Note: the PDK is modified. The flow below ran on ASAP7 with modified .lib files, in which the cells' delays, pin capacitances and power were randomly rescaled. The results are therefore not those of the original ASAP7. The other PDK files (.lef, .gds, wire RC) are unchanged.

==> config.mk <==
export PLATFORM = asap7
export DESIGN_NAME = mips32_icache
export DESIGN_NICKNAME = d
export VERILOG_FILES = /design/src/rtl/mips32_icache.sv
export SDC_FILE = /design/constraint.sdc
export NUM_CORES = 2
export LEC_CHECK = 0
export ABC_CLOCK_PERIOD_IN_PS = 790
export CORE_ASPECT_RATIO = 1.75
export CORE_MARGIN = 0.75
export CORE_UTILIZATION = 28
export CORNER = TC
export DETAILED_ROUTE_END_ITERATION = 6
export DONT_BUFFER_PORTS = 1
export GPL_TIMING_DRIVEN = 0
export MAX_ROUTING_LAYER = M5
export SYNTH_ARGS = -nofsm -noshare
export SYNTH_HDL_FRONTEND = slang
export SYNTH_SLANG_ARGS = --single-unit
export TC_NLDM_LIB_FILES = /design/modified/asap7sc7p5t_AO_RVT_TT_nldm_211120.lib /design/modified/asap7sc7p5t_INVBUF_RVT_TT_nldm_220122.lib /design/modified/asap7sc7p5t_OA_RVT_TT_nldm_211120.lib /design/modified/asap7sc7p5t_SIMPLE_RVT_TT_nldm_211120.lib /design/modified/asap7sc7p5t_SEQ_RVT_TT_nldm_220123.lib
==> constraint.sdc <==
# times in ps, capacitances in fF
create_clock -name clk1 -period 790 [get_ports clk1]
set_input_delay 118.5 -clock clk1 [delete_from_list [all_inputs] [get_ports clk1]]
set_output_delay 118.5 -clock clk1 [all_outputs]
set_load 1 [all_outputs]
==> src/rtl/mips32_icache.sv <==
// Direct-mapped, word-addressed MIPS32 instruction cache with line refill over a req/ack port.
// Define ICACHE_STATS_EN to add saturating hit_count/miss_count outputs.
module mips32_icache #(
    parameter int ADDR_W         = 32,
    parameter int DATA_W         = 32,
    parameter int LINES          = 16,
    parameter int WORDS_PER_LINE = 4
) (
    input  logic              clk1,
    input  logic              reset,
    input  logic              req_valid,
    input  logic [ADDR_W-1:0] req_addr,
    output logic              req_ready,
    output logic              resp_valid,
    output logic [DATA_W-1:0] resp_data,
    input  logic              flush,
    output logic              mem_req,
    output logic [ADDR_W-1:0] mem_addr,
    input  logic              mem_ack,
    input  logic [DATA_W-1:0] mem_rdata
`ifdef ICACHE_STATS_EN
    ,
    output logic [31:0]       hit_count,
    output logic [31:0]       miss_count
`endif
);
    localparam int OFF_W = $clog2(WORDS_PER_LINE);
    localparam int IDX_W = $clog2(LINES);
    localparam int TAG_W = ADDR_W - OFF_W - IDX_W;
    localparam logic [OFF_W-1:0] LAST_BEAT = OFF_W'(WORDS_PER_LINE - 1);

    localparam logic [1:0] S_IDLE   = 2'd0;
    localparam logic [1:0] S_REFILL = 2'd1;
    localparam logic [1:0] S_RESP   = 2'd2;

    logic [DATA_W-1:0] data_q [LINES][WORDS_PER_LINE];
    logic [TAG_W-1:0]  tag_q  [LINES];
    logic [LINES-1:0]  valid_q;

    logic [1:0]        state;
    logic [TAG_W-1:0]  a_tag;
    logic [IDX_W-1:0]  a_idx;
    logic [OFF_W-1:0]  a_off;
    logic [OFF_W-1:0]  beat;
    logic              flush_pend;

    logic [TAG_W-1:0]  req_tag;
    logic [IDX_W-1:0]  req_idx;
    logic [OFF_W-1:0]  req_off;
    logic              hit;
    logic              accept;
    logic              last_ack;

    assign req_tag  = req_addr[ADDR_W-1 -: TAG_W];
    assign req_idx  = req_addr[OFF_W +: IDX_W];
    assign req_off  = req_addr[OFF_W-1:0];
    assign hit      = valid_q[req_idx] && (tag_q[req_idx] == req_tag);

    // A pending flush owns the first IDLE cycle, so no request may slip in ahead of it.
    assign req_ready = !reset && (state == S_IDLE) && !flush && !flush_pend;
    assign accept    = req_valid && req_ready;
    assign last_ack  = (state == S_REFILL) && mem_ack && (beat == LAST_BEAT);

    assign mem_req  = (state == S_REFILL);
    assign mem_addr = mem_req ? {a_tag, a_idx, beat} : '0;

    always_ff @(posedge clk1) begin
        if (reset) begin
            state      <= S_IDLE;
            valid_q    <= '0;
            resp_valid <= 1'b0;
            resp_data  <= '0;
            beat       <= '0;
            flush_pend <= 1'b0;
            a_tag      <= '0;
            a_idx      <= '0;
            a_off      <= '0;
        end else begin
            resp_valid <= 1'b0;
            case (state)
                S_IDLE: begin
                    if (flush || flush_pend) begin
                        valid_q    <= '0;
                        flush_pend <= 1'b0;
                    end else if (accept) begin
                        a_tag <= req_tag;
                        a_idx <= req_idx;
                        a_off <= req_off;
                        if (hit) begin
                            resp_valid <= 1'b1;
                            resp_data  <= data_q[req_idx][req_off];
                        end else begin
                            state <= S_REFILL;
                            beat  <= '0;
                        end
                    end
                end
                S_REFILL: begin
                    if (flush) flush_pend <= 1'b1;
                    if (mem_ack) begin
                        beat <= beat + 1'b1;
                        if (beat == LAST_BEAT) begin
                            valid_q[a_idx] <= 1'b1;
                            state          <= S_RESP;
                        end
                    end
                end
                S_RESP: begin
                    if (flush) flush_pend <= 1'b1;
                    resp_valid <= 1'b1;
                    resp_data  <= data_q[a_idx][a_off];
                    state      <= S_IDLE;
                end
                default: state <= S_IDLE;
            endcase
        end
    end

    // Line storage is not reset; a line only becomes visible through valid_q.
    always_ff @(posedge clk1) begin
        if ((state == S_REFILL) && mem_ack)
            data_q[a_idx][beat] <= mem_rdata;
        if (last_ack)
            tag_q[a_idx] <= a_tag;
    end

`ifdef ICACHE_STATS_EN
    always_ff @(posedge clk1) begin
        if (reset) begin
            hit_count  <= '0;
            miss_count <= '0;
        end else if (accept) begin
            if (hit) begin
                if (hit_count != 32'hFFFF_FFFF) hit_count <= hit_count + 32'd1;
            end else begin
                if (miss_count != 32'hFFFF_FFFF) miss_count <= miss_count + 32'd1;
            end
        end
    end
`endif

endmodule

==> asap7_excerpts/config.mk <==
# From asap7/config.mk (excerpt)
# A value set with ?= is a default, which the design's own settings replace.
export DONT_USE_CELLS          = *x1p*_ASAP7* *xp*_ASAP7*
export DONT_USE_CELLS          += SDF* ICG*
export MIN_ROUTING_LAYER       ?= M2
export MIN_CLK_ROUTING_LAYER   ?= M4
export MAX_ROUTING_LAYER       ?= M7
==> asap7_excerpts/tech.lef <==
# From asap7/lef/asap7_tech_1x_201209.lef (excerpt)
LAYER M1
  TYPE ROUTING ;
  DIRECTION VERTICAL ;
  PITCH 0.036 ;
  WIDTH 0.018 ;
END M1
LAYER M2
  TYPE ROUTING ;
  DIRECTION HORIZONTAL ;
  WIDTH 0.018 ;
  PITCH 0.045 0.036 ;
END M2
LAYER M3
  TYPE ROUTING ;
  DIRECTION VERTICAL ;
  PITCH 0.036 ;
  WIDTH 0.018 ;
END M3
LAYER M4
  TYPE ROUTING ;
  DIRECTION HORIZONTAL ;
  PITCH 0.048 ;
  WIDTH 0.024 ;
END M4
LAYER M5
  TYPE ROUTING ;
  DIRECTION VERTICAL ;
  PITCH 0.048 ;
  WIDTH 0.024 ;
END M5
LAYER M6
  TYPE ROUTING ;
  DIRECTION HORIZONTAL ;
  PITCH 0.064 ;
  WIDTH 0.032 ;
END M6
LAYER M7
  TYPE ROUTING ;
  DIRECTION VERTICAL ;
  PITCH 0.064 ;
  WIDTH 0.032 ;
  TYPE ROUTING ;
  DIRECTION VERTICAL ;
END M7
# From asap7/lef/asap7sc7p5t_28_R_1x_220121a.lef (excerpt)
SITE asap7sc7p5t
  CLASS CORE ;
  SIZE 0.054 BY 0.270 ;
END asap7sc7p5t
==> asap7_excerpts/setRC.tcl <==
# From asap7/setRC.tcl (excerpt)
# kohm/um and fF/um, for estimates until the routed wires are extracted.
set_layer_rc -layer M2 -resistance 4.62311E-02 -capacitance 1.84542E-01
set_layer_rc -layer M3 -resistance 3.63251E-02 -capacitance 1.53955E-01
set_layer_rc -layer M4 -resistance 2.03083E-02 -capacitance 1.89434E-01
set_layer_rc -layer M5 -resistance 1.93005E-02 -capacitance 1.71593E-01
set_layer_rc -layer M6 -resistance 1.18619E-02 -capacitance 1.76146E-01
set_layer_rc -layer M7 -resistance 1.25311E-02 -capacitance 1.47030E-01
set_wire_rc -signal -resistance 3.23151E-02 -capacitance 1.73323E-01
set_wire_rc -clock -resistance 5.13971E-02 -capacitance 1.44549E-01
==> asap7_excerpts/modified/cells.lib <==
/* modified .lib: these are not the original PDK's values */
/* Excerpt of the modified library that the flow read. Cells: for some kinds of gate, the type with
   the most instances after synthesis. Some cells of the worst setup path after synthesis are
   included. Delay tables are given for some arcs of that path, cut to the rows and columns near its
   slews and loads. Of an arc's conditions, only those that set its delay on the path are kept.
   Further tables are examples, with their first few index points only. All files have the units and
   conditions of the first. Other cells, attributes and tables are omitted. */
/* /design/modified/asap7sc7p5t_AO_RVT_TT_nldm_211120.lib (modified) */
library (asap7sc7p5t_AO_RVT_TT_nldm_211120) {
  delay_model : table_lookup;
  capacitive_load_unit (1,ff);
  leakage_power_unit : "1pW";
  time_unit : "1ps";
  voltage_unit : "1V";
  input_threshold_pct_fall : 50;
  input_threshold_pct_rise : 50;
  nom_voltage : 0.7;
  output_threshold_pct_fall : 50;
  output_threshold_pct_rise : 50;
  slew_lower_threshold_pct_fall : 10;
  slew_lower_threshold_pct_rise : 10;
  slew_upper_threshold_pct_fall : 90;
  slew_upper_threshold_pct_rise : 90;
  lu_table_template (delay_template_7x7_x1) {
    variable_1 : input_net_transition;
    variable_2 : total_output_net_capacitance;
  }
  power_lut_template (power_template_7x7_x1) {
    variable_1 : input_transition_time;
    variable_2 : total_output_net_capacitance;
  }
  cell (AO21x1_ASAP7_75t_R) {
    area : 0.08748;
    leakage_power () {
      value : 54.5999;
    }
    pin (Y) {
      direction : output;
      function : "(A1 * A2) + (B)";
      internal_power () {
        related_pin : "B";
        when : "(!A1 * !A2)";
        rise_power (power_template_7x7_x1) {
          index_1 ("5, 10");
          index_2 ("0.72, 1.44, 2.88");
          values ( \
            "0.153629, 0.159792, 0.164836", \
            "0.147306, 0.15312, 0.158351" \
          );
        }
      }
    }
    pin (A1) {
      direction : input;
      capacitance : 0.606067;
      rise_capacitance : 0.606067;
      fall_capacitance : 0.596752;
    }
    pin (A2) {
      direction : input;
      capacitance : 0.621322;
      rise_capacitance : 0.621322;
      fall_capacitance : 0.620875;
    }
    pin (B) {
      direction : input;
      capacitance : 0.622103;
      rise_capacitance : 0.615316;
      fall_capacitance : 0.622103;
    }
  }
  cell (AOI211x1_ASAP7_75t_R) {
    area : 0.17496;
    pin (Y) {
      direction : output;
      function : "(!A1 * !B * !C) + (!A2 * !B * !C)";
      timing () {
        related_pin : "B";
        timing_sense : negative_unate;
        timing_type : combinational;
        when : "(!A1 * A2 * !C)";
        cell_rise (delay_template_7x7_x1) {
          index_1 ("10, 20");
          index_2 ("1.44, 2.88, 5.76");
          values ( \
            "29.0043, 42.2273, 68.4545", \
            "32.9848, 46.2073, 72.4049" \
          );
        }
      }
    }
    pin (A1) {
      direction : input;
      capacitance : 0.895274;
      rise_capacitance : 0.886563;
      fall_capacitance : 0.895274;
    }
    pin (A2) {
      direction : input;
      capacitance : 0.986513;
      rise_capacitance : 0.969309;
      fall_capacitance : 0.986513;
    }
    pin (B) {
      direction : input;
      capacitance : 0.959932;
      rise_capacitance : 0.94499;
      fall_capacitance : 0.959932;
    }
    pin (C) {
      direction : input;
      capacitance : 1.05097;
      rise_capacitance : 1.05097;
      fall_capacitance : 1.05023;
    }
  }
}
/* /design/modified/asap7sc7p5t_INVBUF_RVT_TT_nldm_220122.lib (modified) */
library (asap7sc7p5t_INVBUF_RVT_TT_nldm_211120) {
  lu_table_template (delay_template_7x7_x1) {
    variable_1 : input_net_transition;
    variable_2 : total_output_net_capacitance;
  }
  cell (BUFx2_ASAP7_75t_R) {
    area : 0.0729;
    leakage_power () {
      value : 98.2267;
    }
    pin (Y) {
      direction : output;
      function : "A";
    }
    pin (A) {
      direction : input;
      capacitance : 0.438109;
      rise_capacitance : 0.438109;
      fall_capacitance : 0.438069;
    }
  }
  cell (BUFx3_ASAP7_75t_R) {
    area : 0.08748;
    pin (Y) {
      direction : output;
      function : "A";
      timing () {
        related_pin : "A";
        timing_sense : positive_unate;
        timing_type : combinational;
        cell_fall (delay_template_7x7_x1) {
          index_1 ("10, 20");
          index_2 ("1.44, 2.88");
          values ( \
            "21.6328, 24.2684", \
            "25.9866, 28.599" \
          );
        }
      }
    }
    pin (A) {
      direction : input;
      capacitance : 0.516264;
      rise_capacitance : 0.516264;
      fall_capacitance : 0.516244;
    }
  }
  cell (INVx1_ASAP7_75t_R) {
    area : 0.04374;
    leakage_power () {
      value : 24.5562;
    }
    pin (Y) {
      direction : output;
      function : "!A";
      timing () {
        related_pin : "A";
        timing_sense : negative_unate;
        timing_type : combinational;
        cell_rise (delay_template_7x7_x1) {
          index_1 ("5, 10, 20");
          index_2 ("0.72, 1.44");
          values ( \
            "8.01229, 11.4158", \
            "10.0913, 13.4744", \
            "13.4481, 17.7116" \
          );
        }
      }
    }
    pin (A) {
      direction : input;
      capacitance : 0.464946;
      rise_capacitance : 0.464946;
      fall_capacitance : 0.464735;
    }
  }
}
/* /design/modified/asap7sc7p5t_OA_RVT_TT_nldm_211120.lib (modified) */
library (asap7sc7p5t_OA_RVT_TT_nldm_211120) {
  lu_table_template (delay_template_7x7_x1) {
    variable_1 : input_net_transition;
    variable_2 : total_output_net_capacitance;
  }
  power_lut_template (power_template_7x7_x1) {
    variable_1 : input_transition_time;
    variable_2 : total_output_net_capacitance;
  }
  cell (OA211x2_ASAP7_75t_R) {
    area : 0.11664;
    leakage_power () {
      value : 129.926;
    }
    pin (Y) {
      direction : output;
      function : "(A1 * B * C) + (A2 * B * C)";
      timing () {
        related_pin : "B";
        timing_sense : positive_unate;
        timing_type : combinational;
        when : "(A1 * A2 * C)";
        cell_fall (delay_template_7x7_x1) {
          index_1 ("10, 20, 40, 80");
          index_2 ("1.44, 2.88, 5.76");
          values ( \
            "50.8329, 56.4118, 65.2303", \
            "55.3874, 60.9394, 69.8177", \
            "65.8644, 71.343, 80.2914", \
            "85.0875, 90.718, 99.6291" \
          );
        }
      }
      internal_power () {
        related_pin : "C";
        when : "(!A1 * A2 * B)";
        rise_power (power_template_7x7_x1) {
          index_1 ("5, 10");
          index_2 ("1.44, 2.88");
          values ( \
            "0.207994, 0.214826", \
            "0.205816, 0.212802" \
          );
        }
      }
    }
    pin (A1) {
      direction : input;
      capacitance : 0.385593;
      rise_capacitance : 0.381667;
      fall_capacitance : 0.385593;
    }
    pin (A2) {
      direction : input;
      capacitance : 0.408357;
      rise_capacitance : 0.408154;
      fall_capacitance : 0.408357;
    }
    pin (B) {
      direction : input;
      capacitance : 0.311111;
      rise_capacitance : 0.311111;
      fall_capacitance : 0.306164;
    }
    pin (C) {
      direction : input;
      capacitance : 0.319519;
      rise_capacitance : 0.319519;
      fall_capacitance : 0.312726;
    }
  }
}
/* /design/modified/asap7sc7p5t_SIMPLE_RVT_TT_nldm_211120.lib (modified) */
library (asap7sc7p5t_SIMPLE_RVT_TT_nldm_211120) {
  lu_table_template (delay_template_7x7_x1) {
    variable_1 : input_net_transition;
    variable_2 : total_output_net_capacitance;
  }
  cell (AND3x1_ASAP7_75t_R) {
    area : 0.08748;
    leakage_power () {
      value : 79.6004;
    }
    pin (Y) {
      direction : output;
      function : "(A * B * C)";
      timing () {
        related_pin : "A";
        timing_sense : positive_unate;
        timing_type : combinational;
        cell_rise (delay_template_7x7_x1) {
          index_1 ("5, 10");
          index_2 ("0.72, 1.44, 2.88");
          values ( \
            "32.6358, 38.2715, 47.9098", \
            "34.5665, 40.2728, 49.8003" \
          );
        }
      }
    }
    pin (A) {
      direction : input;
      capacitance : 0.513087;
      rise_capacitance : 0.512519;
      fall_capacitance : 0.513087;
    }
    pin (B) {
      direction : input;
      capacitance : 0.481123;
      rise_capacitance : 0.481123;
      fall_capacitance : 0.470758;
    }
    pin (C) {
      direction : input;
      capacitance : 0.480492;
      rise_capacitance : 0.480492;
      fall_capacitance : 0.469171;
    }
  }
  cell (NAND2x1_ASAP7_75t_R) {
    area : 0.08748;
    leakage_power () {
      value : 39.2313;
    }
    pin (Y) {
      direction : output;
      function : "(!A) + (!B)";
      timing () {
        related_pin : "A";
        timing_sense : negative_unate;
        timing_type : combinational;
        cell_rise (delay_template_7x7_x1) {
          index_1 ("5, 10");
          index_2 ("0.72, 1.44");
          values ( \
            "11.6224, 14.9423", \
            "13.5436, 16.9725" \
          );
        }
      }
    }
    pin (A) {
      direction : input;
      capacitance : 1.02979;
      rise_capacitance : 1.02979;
      fall_capacitance : 0.99213;
    }
    pin (B) {
      direction : input;
      capacitance : 1.02994;
      rise_capacitance : 1.0284;
      fall_capacitance : 1.02994;
    }
  }
  cell (NOR2x1_ASAP7_75t_R) {
    area : 0.08748;
    leakage_power () {
      value : 73.8565;
    }
    pin (Y) {
      direction : output;
      function : "(!A * !B)";
    }
    pin (A) {
      direction : input;
      capacitance : 0.841142;
      rise_capacitance : 0.809544;
      fall_capacitance : 0.841142;
    }
    pin (B) {
      direction : input;
      capacitance : 0.854431;
      rise_capacitance : 0.854431;
      fall_capacitance : 0.852356;
    }
  }
  cell (NOR2x2_ASAP7_75t_R) {
    area : 0.1458;
    pin (Y) {
      direction : output;
      function : "(!A * !B)";
      timing () {
        related_pin : "B";
        timing_sense : negative_unate;
        timing_type : combinational;
        cell_fall (delay_template_7x7_x1) {
          index_1 ("10, 20, 40, 80");
          index_2 ("2.88, 5.76, 11.52");
          values ( \
            "21.5148, 30.5257, 48.0654", \
            "27.6483, 37.0307, 54.4605", \
            "36.5218, 48.7342, 67.7239", \
            "48.367, 65.275, 90.4415" \
          );
        }
      }
    }
    pin (A) {
      direction : input;
      capacitance : 1.62186;
      rise_capacitance : 1.56462;
      fall_capacitance : 1.62186;
    }
    pin (B) {
      direction : input;
      capacitance : 1.7227;
      rise_capacitance : 1.7227;
      fall_capacitance : 1.71656;
    }
  }
  cell (OR3x1_ASAP7_75t_R) {
    area : 0.08748;
    leakage_power () {
      value : 44.4539;
    }
    pin (Y) {
      direction : output;
      function : "(A) + (B) + (C)";
    }
    pin (A) {
      direction : input;
      capacitance : 0.573764;
      rise_capacitance : 0.573764;
      fall_capacitance : 0.57173;
    }
    pin (B) {
      direction : input;
      capacitance : 0.53647;
      rise_capacitance : 0.525491;
      fall_capacitance : 0.53647;
    }
    pin (C) {
      direction : input;
      capacitance : 0.536748;
      rise_capacitance : 0.524744;
      fall_capacitance : 0.536748;
    }
  }
  cell (OR4x1_ASAP7_75t_R) {
    area : 0.10206;
    pin (Y) {
      direction : output;
      function : "(A) + (B) + (C) + (D)";
      timing () {
        related_pin : "C";
        timing_sense : positive_unate;
        timing_type : combinational;
        cell_fall (delay_template_7x7_x1) {
          index_1 ("10, 20, 40");
          index_2 ("1.44, 2.88, 5.76");
          values ( \
            "56.7081, 65.8254, 81.0533", \
            "59.5188, 68.6115, 83.8539", \
            "64.8252, 73.9031, 89.115" \
          );
        }
      }
    }
    pin (A) {
      direction : input;
      capacitance : 0.57829;
      rise_capacitance : 0.57829;
      fall_capacitance : 0.574723;
    }
    pin (B) {
      direction : input;
      capacitance : 0.535299;
      rise_capacitance : 0.524842;
      fall_capacitance : 0.535299;
    }
    pin (C) {
      direction : input;
      capacitance : 0.531344;
      rise_capacitance : 0.520918;
      fall_capacitance : 0.531344;
    }
    pin (D) {
      direction : input;
      capacitance : 0.550215;
      rise_capacitance : 0.538148;
      fall_capacitance : 0.550215;
    }
  }
  cell (OR5x1_ASAP7_75t_R) {
    area : 0.11664;
    pin (Y) {
      direction : output;
      function : "(A) + (B) + (C) + (D) + (E)";
      timing () {
        related_pin : "E";
        timing_sense : positive_unate;
        timing_type : combinational;
        cell_fall (delay_template_7x7_x1) {
          index_1 ("5, 10, 20");
          index_2 ("0.72, 1.44");
          values ( \
            "62.6909, 68.9804", \
            "64.2115, 70.4504", \
            "66.8124, 73.0584" \
          );
        }
      }
    }
    pin (A) {
      direction : input;
      capacitance : 0.501161;
      rise_capacitance : 0.501161;
      fall_capacitance : 0.499838;
    }
    pin (B) {
      direction : input;
      capacitance : 0.455577;
      rise_capacitance : 0.444411;
      fall_capacitance : 0.455577;
    }
    pin (C) {
      direction : input;
      capacitance : 0.453966;
      rise_capacitance : 0.44248;
      fall_capacitance : 0.453966;
    }
    pin (D) {
      direction : input;
      capacitance : 0.454577;
      rise_capacitance : 0.44333;
      fall_capacitance : 0.454577;
    }
    pin (E) {
      direction : input;
      capacitance : 0.490766;
      rise_capacitance : 0.478704;
      fall_capacitance : 0.490766;
    }
  }
  cell (XNOR2x2_ASAP7_75t_R) {
    area : 0.16038;
    leakage_power () {
      value : 205.787;
    }
    pin (Y) {
      direction : output;
      function : "(A * B) + (!A * !B)";
      timing () {
        related_pin : "A";
        timing_sense : positive_unate;
        timing_type : combinational;
        when : "B";
        cell_rise (delay_template_7x7_x1) {
          index_1 ("5, 10, 20");
          index_2 ("1.44, 2.88");
          values ( \
            "38.4319, 44.9178", \
            "40.4582, 46.9433", \
            "44.4037, 50.8673" \
          );
        }
      }
    }
    pin (A) {
      direction : input;
      capacitance : 0.787851;
      rise_capacitance : 0.784398;
      fall_capacitance : 0.787851;
    }
    pin (B) {
      direction : input;
      capacitance : 0.761682;
      rise_capacitance : 0.761682;
      fall_capacitance : 0.676974;
    }
  }
}
/* /design/modified/asap7sc7p5t_SEQ_RVT_TT_nldm_220123.lib (modified) */
library (asap7sc7p5t_SEQ_RVT_TT_nldm_220123) {
  lu_table_template (delay_template_7x7) {
    variable_1 : input_net_transition;
    variable_2 : total_output_net_capacitance;
  }
  power_lut_template (passive_power_template_7x1) {
    variable_1 : input_transition_time;
  }
  cell (DFFHQNx1_ASAP7_75t_R) {
    area : 0.2916;
    leakage_power () {
      value : 147.032;
    }
    pin (QN) {
      direction : output;
      function : "IQN";
      timing () {
        related_pin : "CLK";
        timing_sense : non_unate;
        timing_type : rising_edge;
        cell_rise (delay_template_7x7) {
          index_1 ("5, 10");
          index_2 ("0.72, 1.44, 2.88");
          values ( \
            "52.9807, 58.4871, 67.4552", \
            "54.9308, 60.4434, 69.4134" \
          );
        }
      }
    }
    pin (CLK) {
      direction : input;
      capacitance : 0.441504;
      rise_capacitance : 0.441254;
      fall_capacitance : 0.441504;
      internal_power () {
        when : "(!D * !QN)";
        fall_power (passive_power_template_7x1) {
          index_1 ("5, 10, 20");
          values ( \
            "0.763203, 0.758639, 0.750793" \
          );
        }
      }
    }
    pin (D) {
      direction : input;
      capacitance : 0.519704;
      rise_capacitance : 0.519704;
      fall_capacitance : 0.516807;
    }
    ff (IQN,IQNN) {
      clocked_on : "CLK";
      next_state : "!D";
    }
  }
}
Results with the modified .lib:
Word-level counts from Yosys, hierarchy flattened

Memory sizes are Yosys's and may differ from the RTL's. A register that Yosys moved wholly into a read port is not among the register bits.
Index checks and enable logic that the tools add are counted.

Bits in registers: 86
Latch bits: 0
RAM bits: 2464
Bits in read-only memories: 0
Output and inout bits: 67
Logic and storage cells: 105
Memories kept: 2

Memories:

| name   | words | bits a word | read ports | clocked after Yosys merged registers in | write ports | RTL line | RTL |
|---|---|---|---|---|---|---|---|
| data_q | 16    | 128         | 2          | 1                                       | 1           | 36       | `logic [DATA_W-1:0] data_q [LINES][WORDS_PER_LINE];` |
| tag_q  | 16    | 26          | 1          | 0                                       | 1           | 37       | `logic [TAG_W-1:0] tag_q [LINES];` |

Add/sub/neg operators: 1
Multipliers: 0
Divide/modulo/power cells: 0
$lt $le $gt $ge: 7
Eq/ne operators: 12
Shift operators: 0
Mux-type cells: 45
Bitwise logic cells: 5
Reduce and logical (&&, ||, !) cells: 24

Operators by type and width:

| operator                                                              | count |
|---|---|
| 32-bit 2-to-1 mux                                                     | 9 |
| 32-bit binary-select mux with 2-bit select                            | 2 |
| 128-bit 2-to-1 mux                                                    | 1 |
| 32-bit demux with 2-bit select                                        | 1 |
| 32-bit case mux with 2 select lines                                   | 1 |
| 16-bit 2-to-1 mux                                                     | 3 |
| 16-bit case mux with 2 select lines                                   | 1 |
| 26-bit equality test                                                  | 1 |
| 2-bit 2-to-1 mux                                                      | 9 |
| 16-bit OR                                                             | 1 |
| 4-bit by 5-bit < comparator with 1-bit output (second input constant) | 2 |
| 1-bit 2-to-1 mux                                                      | 10 |
| 5-bit AND reduction                                                   | 2 |
| 3-bit greater-or-equal comparator (second input constant)             | 3 |
| 1-bit logical AND                                                     | 9 |
| 2-bit NOT with 3-bit output                                           | 3 |
| 4-bit 2-to-1 mux                                                      | 2 |
| 2-bit by 1-bit != test with 1-bit output (second input constant)      | 4 |
| 2-bit != test (second input constant)                                 | 4 |
| 2-bit case mux with 2 select lines                                    | 2 |
| 4-bit AND reduction                                                   | 2 |
| 3-bit AND reduction                                                   | 2 |
| 2-bit nonzero test                                                    | 3 |
| 1-bit binary-select mux with 4-bit select                             | 1 |
| other kinds (12)                                                      | 16 |

Longest topological paths before layout

Depth after elaboration: 8
Mapped depth: 18
Depth with buffers taken out: 10

Worst setup path after synthesis

Ideal clock, no wire load.

Path kind: input to register
Start point: input port req_addr[4]
End point: register resp_data[24]
Setup time: 6.1 ps
Arrival time: 731.5 ps
Required time: 783.9 ps
Slack: 52.4 ps
Stages on the path: 13
Path buffers: 3
Cells stage by stage: BUFx3 -> NOR2x2 -> OA211x2 -> AOI211x1 -> AOI221x1 -> AO21x1 -> OR5x1 -> OR5x1 -> OR4x1 -> BUFx6f -> AO22x1 -> OA211x2 -> BUFx3

Cells in the longest elaborated chain, start to end: 8

Ends and longest elaborated chain:

| element                                               | RTL line | RTL |
|---|---|---|
| start: declaration                                    | 12       | `input logic [ADDR_W-1:0] req_addr,` |
| memory read 16 x 128 bit                              | --       |  |
| 32-bit binary-select mux with 2-bit select            | 91       | `resp_data <= data_q[req_idx][req_off];` |
| 32-bit 2-to-1 mux (implied by the code) (2 in series) | 91       |  |
| 32-bit 2-to-1 mux                                     | 89       | `if (hit) begin` |
| 32-bit 2-to-1 mux                                     | 85       | `end else if (accept) begin` |
| 32-bit 2-to-1 mux                                     | 82       | `if (flush \|\| flush_pend) begin` |
| 32-bit case mux with 2 select lines                   | 80       | `case (state)` |
| end signal: assignment                                | 91       |  |
| end signal: assignment                                | 111      | `resp_data <= data_q[a_idx][a_off];` |
| end: declaration                                      | 15       | `output logic [DATA_W-1:0] resp_data,` |

Parallel ways exist; a longest one is shown, timed or not. The select of a mux whose other input is x is not followed.
A chain may end at the register's enable or synchronous reset.

Worst setup path in the final report

Start point: input port req_addr[3]
End point: register resp_data[21]

Same word-level chain as after synthesis.

Use of the excerpt's cells after synthesis

Instances and area:

| cell             | count | area of all instances (um^2) |
|---|---|---|
| AO21x1           | 3220  | 281.686 |
| DFFHQNx1         | 2554  | 744.746 |
| NOR2x1           | 2065  | 180.646 |
| OA211x2          | 1918  | 223.716 |
| NAND2x1          | 1902  | 166.387 |
| BUFx2            | 1840  | 134.136 |
| INVx1            | 1315  | 57.518 |
| AND3x1           | 768   | 67.185 |
| OR3x1            | 666   | 58.262 |
| BUFx3            | 46    | 4.024 |
| OR4x1            | 36    | 3.674 |
| AOI211x1         | 14    | 2.449 |
| XNOR2x2          | 12    | 1.925 |
| OR5x1            | 11    | 1.283 |
| NOR2x2           | 1     | 0.146 |
| other types (31) | 1583  | 169.420 |
| all cells        | 17951 | 2097.202 |

Worst setup path after synthesis, arc by arc

Ideal clock, no wire load.

Path kind: input to register
Input arrival: 118.5 ps

Arcs:

| cell     | arc   | edge in and out | slew at the input (ps) | fanout | load capacitance (fF) | cell delay (ps) |
|---|---|---|---|---|---|---|
| BUFx3    | A->Y  | rise->rise      | 0.0                    | 8      | 5.77                  | 23.9 |
| NOR2x2   | B->Y  | rise->fall      | 24.8                   | 6      | 3.48                  | 31.9 |
| OA211x2  | B->Y  | fall->fall      | 34.4                   | 1      | 0.96                  | 61.1 |
| AOI211x1 | B->Y  | fall->rise      | 19.2                   | 2      | 2.22                  | 39.8 |
| AOI221x1 | A2->Y | rise->fall      | 64.0                   | 2      | 1.86                  | 55.3 |
| AO21x1   | B->Y  | fall->fall      | 68.2                   | 1      | 0.45                  | 50.4 |
| OR5x1    | D->Y  | fall->fall      | 15.1                   | 1      | 0.49                  | 62.7 |
| OR5x1    | E->Y  | fall->fall      | 19.9                   | 1      | 0.53                  | 65.2 |
| OR4x1    | C->Y  | fall->fall      | 20.3                   | 6      | 3.86                  | 73.9 |
| BUFx6f   | A->Y  | fall->fall      | 48.3                   | 10     | 5.86                  | 37.1 |
| AO22x1   | A2->Y | fall->fall      | 15.1                   | 1      | 0.31                  | 39.8 |
| OA211x2  | B->Y  | fall->fall      | 13.9                   | 1      | 0.52                  | 49.0 |
| BUFx3    | A->Y  | fall->fall      | 17.1                   | 1      | 0.52                  | 23.1 |

Arrival time: 731.5 ps
Required time: 783.9 ps
Slack: 52.4 ps

Results with the modified .lib:
==> flow_summary_export.csv <==
group,metric,value,unit
status,status,"complete, but fails checks",
status,violations,"design-rule violations, max-slew violations, negative setup slack",
critical_path,ff2ff_path_depth,11,
yosys,yosysUniqueCellTypes,46,
timing,drv_slew,6,
min_path,hp-start,"req_addr[29]",
global_route,grt_pass1_wl,269,mm
yosys,synthFlopType,"DFFHQNx1",
critical_path,cp-start-kind,"input pin",
drt,ant_nets,0,
critical_path,rr_endpoint,"resp_data[21]$_SDFFE_PP0P_",
drt,drt-pass1-iter-count,7,
yosys,syn_avg_cell_area,0.117,sq um
global_route,gr-usage-all-layers,45.7,%
placement,dp.cells,19200,
timing,rsz0062_at_grt,"true",
clock_network,cts_buffer_depth,4,
yosys,yosys.area.top_type_share,35.5,%
timing,max_freq,1040,MHz
yosys,synthArstFlopShare,0,%
timing,period_needed,960,ps
drt,wl,240,mm
power,clkPwrFrac,37.1,%
critical_path,cp_data_arrival_time,1128,ps
power,p_per_area,5560,nW/um^2
min_path,whs_path_depth,5,
placement,post-place-ws,-676,ps
floorplan,ios,136,
min_path,hold_path_class,"in2reg",
power,leakage,1.56,uW
placement,portBuffers,0,
yosys,syn_inst,18000,
power,p_sw_share,27.0,%
cells_and_area,antenna_cells,0,
clock_network,cts.sinks,2554,
yosys,post-synth-top-area-cell,"DFFHQNx1",
critical_path,endpoint_kind,"flip-flop",
critical_path,cp_max_fo,10,
power,p_switching,3490,uW
power,p_seq_share,41.3,%
placement,dp_hpwl,174,mm
timing,setup_ws,-170,ps
power,combinationalPowerShare,21.7,%
placement,gp_congestion,1.08,
floorplan,die_area,7760,sq um
drt,post_drt_wl_per_cell,12.0,um
placement,place_area,2130,sq um
timing,slew_headroom,-2.01,%
clock_network,clock_latency,176,ps
cells_and_area,fillerInstances,35700,
cells_and_area,design_area,2330,sq um
clock_network,cts_buffers,160,
power,p_int,9460,uW
timing,final_hold_viol_count,0,
cells_and_area,stdcell_count,20000,
yosys,yosysSeqAreaShare,35.5,%
drt,vias,252000,
critical_path,crit_required,958,ps
flow_run,max-cap-violations,0,
cells_and_area,layout_common_cells,"AO21x1 (3,148), DFFHQNx1 (2,553), NOR2x1 (2,048), OA211x2 (1,918), NAND2x1 (1,902)",
floorplan,start_util,28.1,%
yosys,yosys_warnings,1,
drt,drt_iter0_drc,9316,
cells_and_area,syn_to_final_growth,11.2,%
timing,tns,-5822,ps
clock_network,cts_root_buf,"BUFx24",
yosys,synth_area_leaders,"DFFHQNx1 (36%), AO21x1 (13%), OA211x2 (11%)",
yosys,syn-num-nets,18000,
timing,tightest_slew,326,ps
global_route,grt_pass1_vias,170000,
yosys,netlist_area,2100,sq um
clock_network,cts.htree.levels,4,
min_path,hold-path-endpoint,"a_tag[23]$_SDFFE_PP0P_",
timing,setup_violations,259,
timing,fin_crit_sh,121,%
critical_path,crit_type,"in2reg",
cells_and_area,layout_commonest_cell,"AO21x1",
floorplan,rows,423,
clock_network,cts.clk_slew.worst_paths,20,ps
yosys,ys_ff_latch,2554,
drt,viasPerCell,12.6,
power,vdd_drop_max,3.25,mV
global_route,grt_start_max_net_pins,26,
timing,finalClockSkew,19.2,ps
global_route,grt_overflow,0,
clock_network,cts_tree,"done",
floorplan,die_y,116,um
floorplan,core-area,7470,sq um
floorplan,die_w,66.9,um
drt,route.detailed.drc,1,
cells_and_area,drive_gt1_share,30.7,%
cells_and_area,finalNetCount,18600,
critical_path,r2r_setup_slack,-135,ps
## worst max-delay path, cell delays in order
cell and delay (ps):
BUFx6f 24, INVx5 26, BUFx12f 33, BUFx6f 35
BUFx6f 42, BUFx12f 54, BUFx6f 43, BUFx6f 44
OA211x2 109, OA21x2 51, OR3x1 63, AO21x1 49
OA21x2 29, AOI21x1 43, AOI211x1 125, AO21x1 76
## synthesized netlist by cell type, drive strengths merged (4+ instances only)
| cell | count |
|---|---|
| OR4 | 36 |
| INV | 1317 |
| OR2 | 58 |
| OR5 | 11 |
| AO211 | 4 |
| AND5 | 6 |
| NAND3 | 9 |
| AO221 | 32 |
| BUF | 1902 |
| AO22 | 10 |
| AND4 | 31 |
| AOI21 | 373 |
| OA31 | 8 |
| NOR2 | 2066 |
| AND2 | 454 |
| XNOR2 | 12 |
| OR3 | 666 |
| AOI221 | 6 |
| AND3 | 768 |
| AOI22 | 9 |
| AOI211 | 14 |
| OA21 | 394 |
| AO21 | 3220 |
| OA211 | 1918 |
| OAI21 | 96 |
| NOR3 | 11 |
| XOR2 | 11 |
| DFFHQN | 2554 |
| AO32 | 27 |
| OAI22 | 7 |
| NAND2 | 1902 |
| AO33 | 14 |
## kinds of logic after synthesis
family                 Yosys count  share of synthesized area (%)
AND/OR/NAND/NOR               6018                           25.3
XOR/XNOR                        23                          0.176
buffers and inverters         3219                           9.45
flip-flops                    2554                           35.5
AO/OA/AOI/OAI                 6137                           29.6
## how the worst max path moves through the flow
stage / start / cells past startpoint / end / slack (ps)
2_1_floorplan: req_addr[4] / 13 / resp_data[24]$_SDFFE_PP0P_ / 52
3_3_place_gp: req_addr[2] / 17 / resp_data[21]$_SDFFE_PP0P_ / -686
3_5_place_dp: req_addr[2] / 17 / resp_data[21]$_SDFFE_PP0P_ / -676
4_1_cts: flip-flop / 11 / resp_data[21]$_SDFFE_PP0P_ / -51
5_1_grt: req_addr[3] / 15 / resp_data[25]$_SDFFE_PP0P_ / -106
6_report: req_addr[3] / 16 / resp_data[21]$_SDFFE_PP0P_ / -170
## per-layer routing
layer	global-route usage (%)	vias to the layer above	wire length, um
M1	-	61900	-
M2	45.3	138000	50600
M3	61.5	37900	95900
M4	25.1	14800	39700
M5	46.2	0	54200
M6	-	0	0
M7	-	-	0
## stage by stage
stage,total power (uW),hold WS [ps],util (%)
after CTS,12400,0.959,30.7
after global routing,12700,32.7,31.2
after global placement,7740,65.6,28.6
final,13000,35.4,31.2
after detailed placement,7740,66.5,28.6
after floorplan,6700,64.1,-
## area by class of cell
class / instances / area [sq um] / share of cell area [%]
Buffer: 1891 / 200 / 8.59
Clock buffer: 181 / 72.5 / 3.11
Clock inverter: 104 / 15.3 / 0.657
Inverter: 1317 / 57.8 / 2.48
Multi-Input combinational cell: 12200 / 1160 / 49.7
Sequential cell: 2554 / 745 / 31.9
Tap cell: 1271 / 37.1 / 1.59
Timing Repair Buffer: 465 / 45.0 / 1.93
## power by group through the flow
stage / Clock (uW) / Combinational [uW] / Sequential (uW)
after floorplan: 0 / 1210 / 5490
after global placement: 0 / 2210 / 5530
after detailed placement: 0 / 2210 / 5530
after CTS: 4670 / 2380 / 5350
after global routing: 4780 / 2560 / 5340
final: 4800 / 2810 / 5340
## sequential cells by signal, indices dropped and copies added, names as in the netlist, 4 cells and up, named ones only
| register | count |
|---|---|
| a_idx | 4 |
| a_tag | 26 |
| data_q | 2048 |
| resp_data | 32 |
| tag_q | 416 |
| valid_q | 16 |
## repair_timing
item / CTS / global route
pin swaps: 177 / 201
resized for setup: 2298 / 574
hold buffers: 107 / 0
endpoints found under the hold margin: 29 / 0
cloned: 2 / 5
endpoints found under the setup margin: 811 / 127
setup buffers: 136 / 214
No activity file was read; power rests on OpenSTA's default activity.
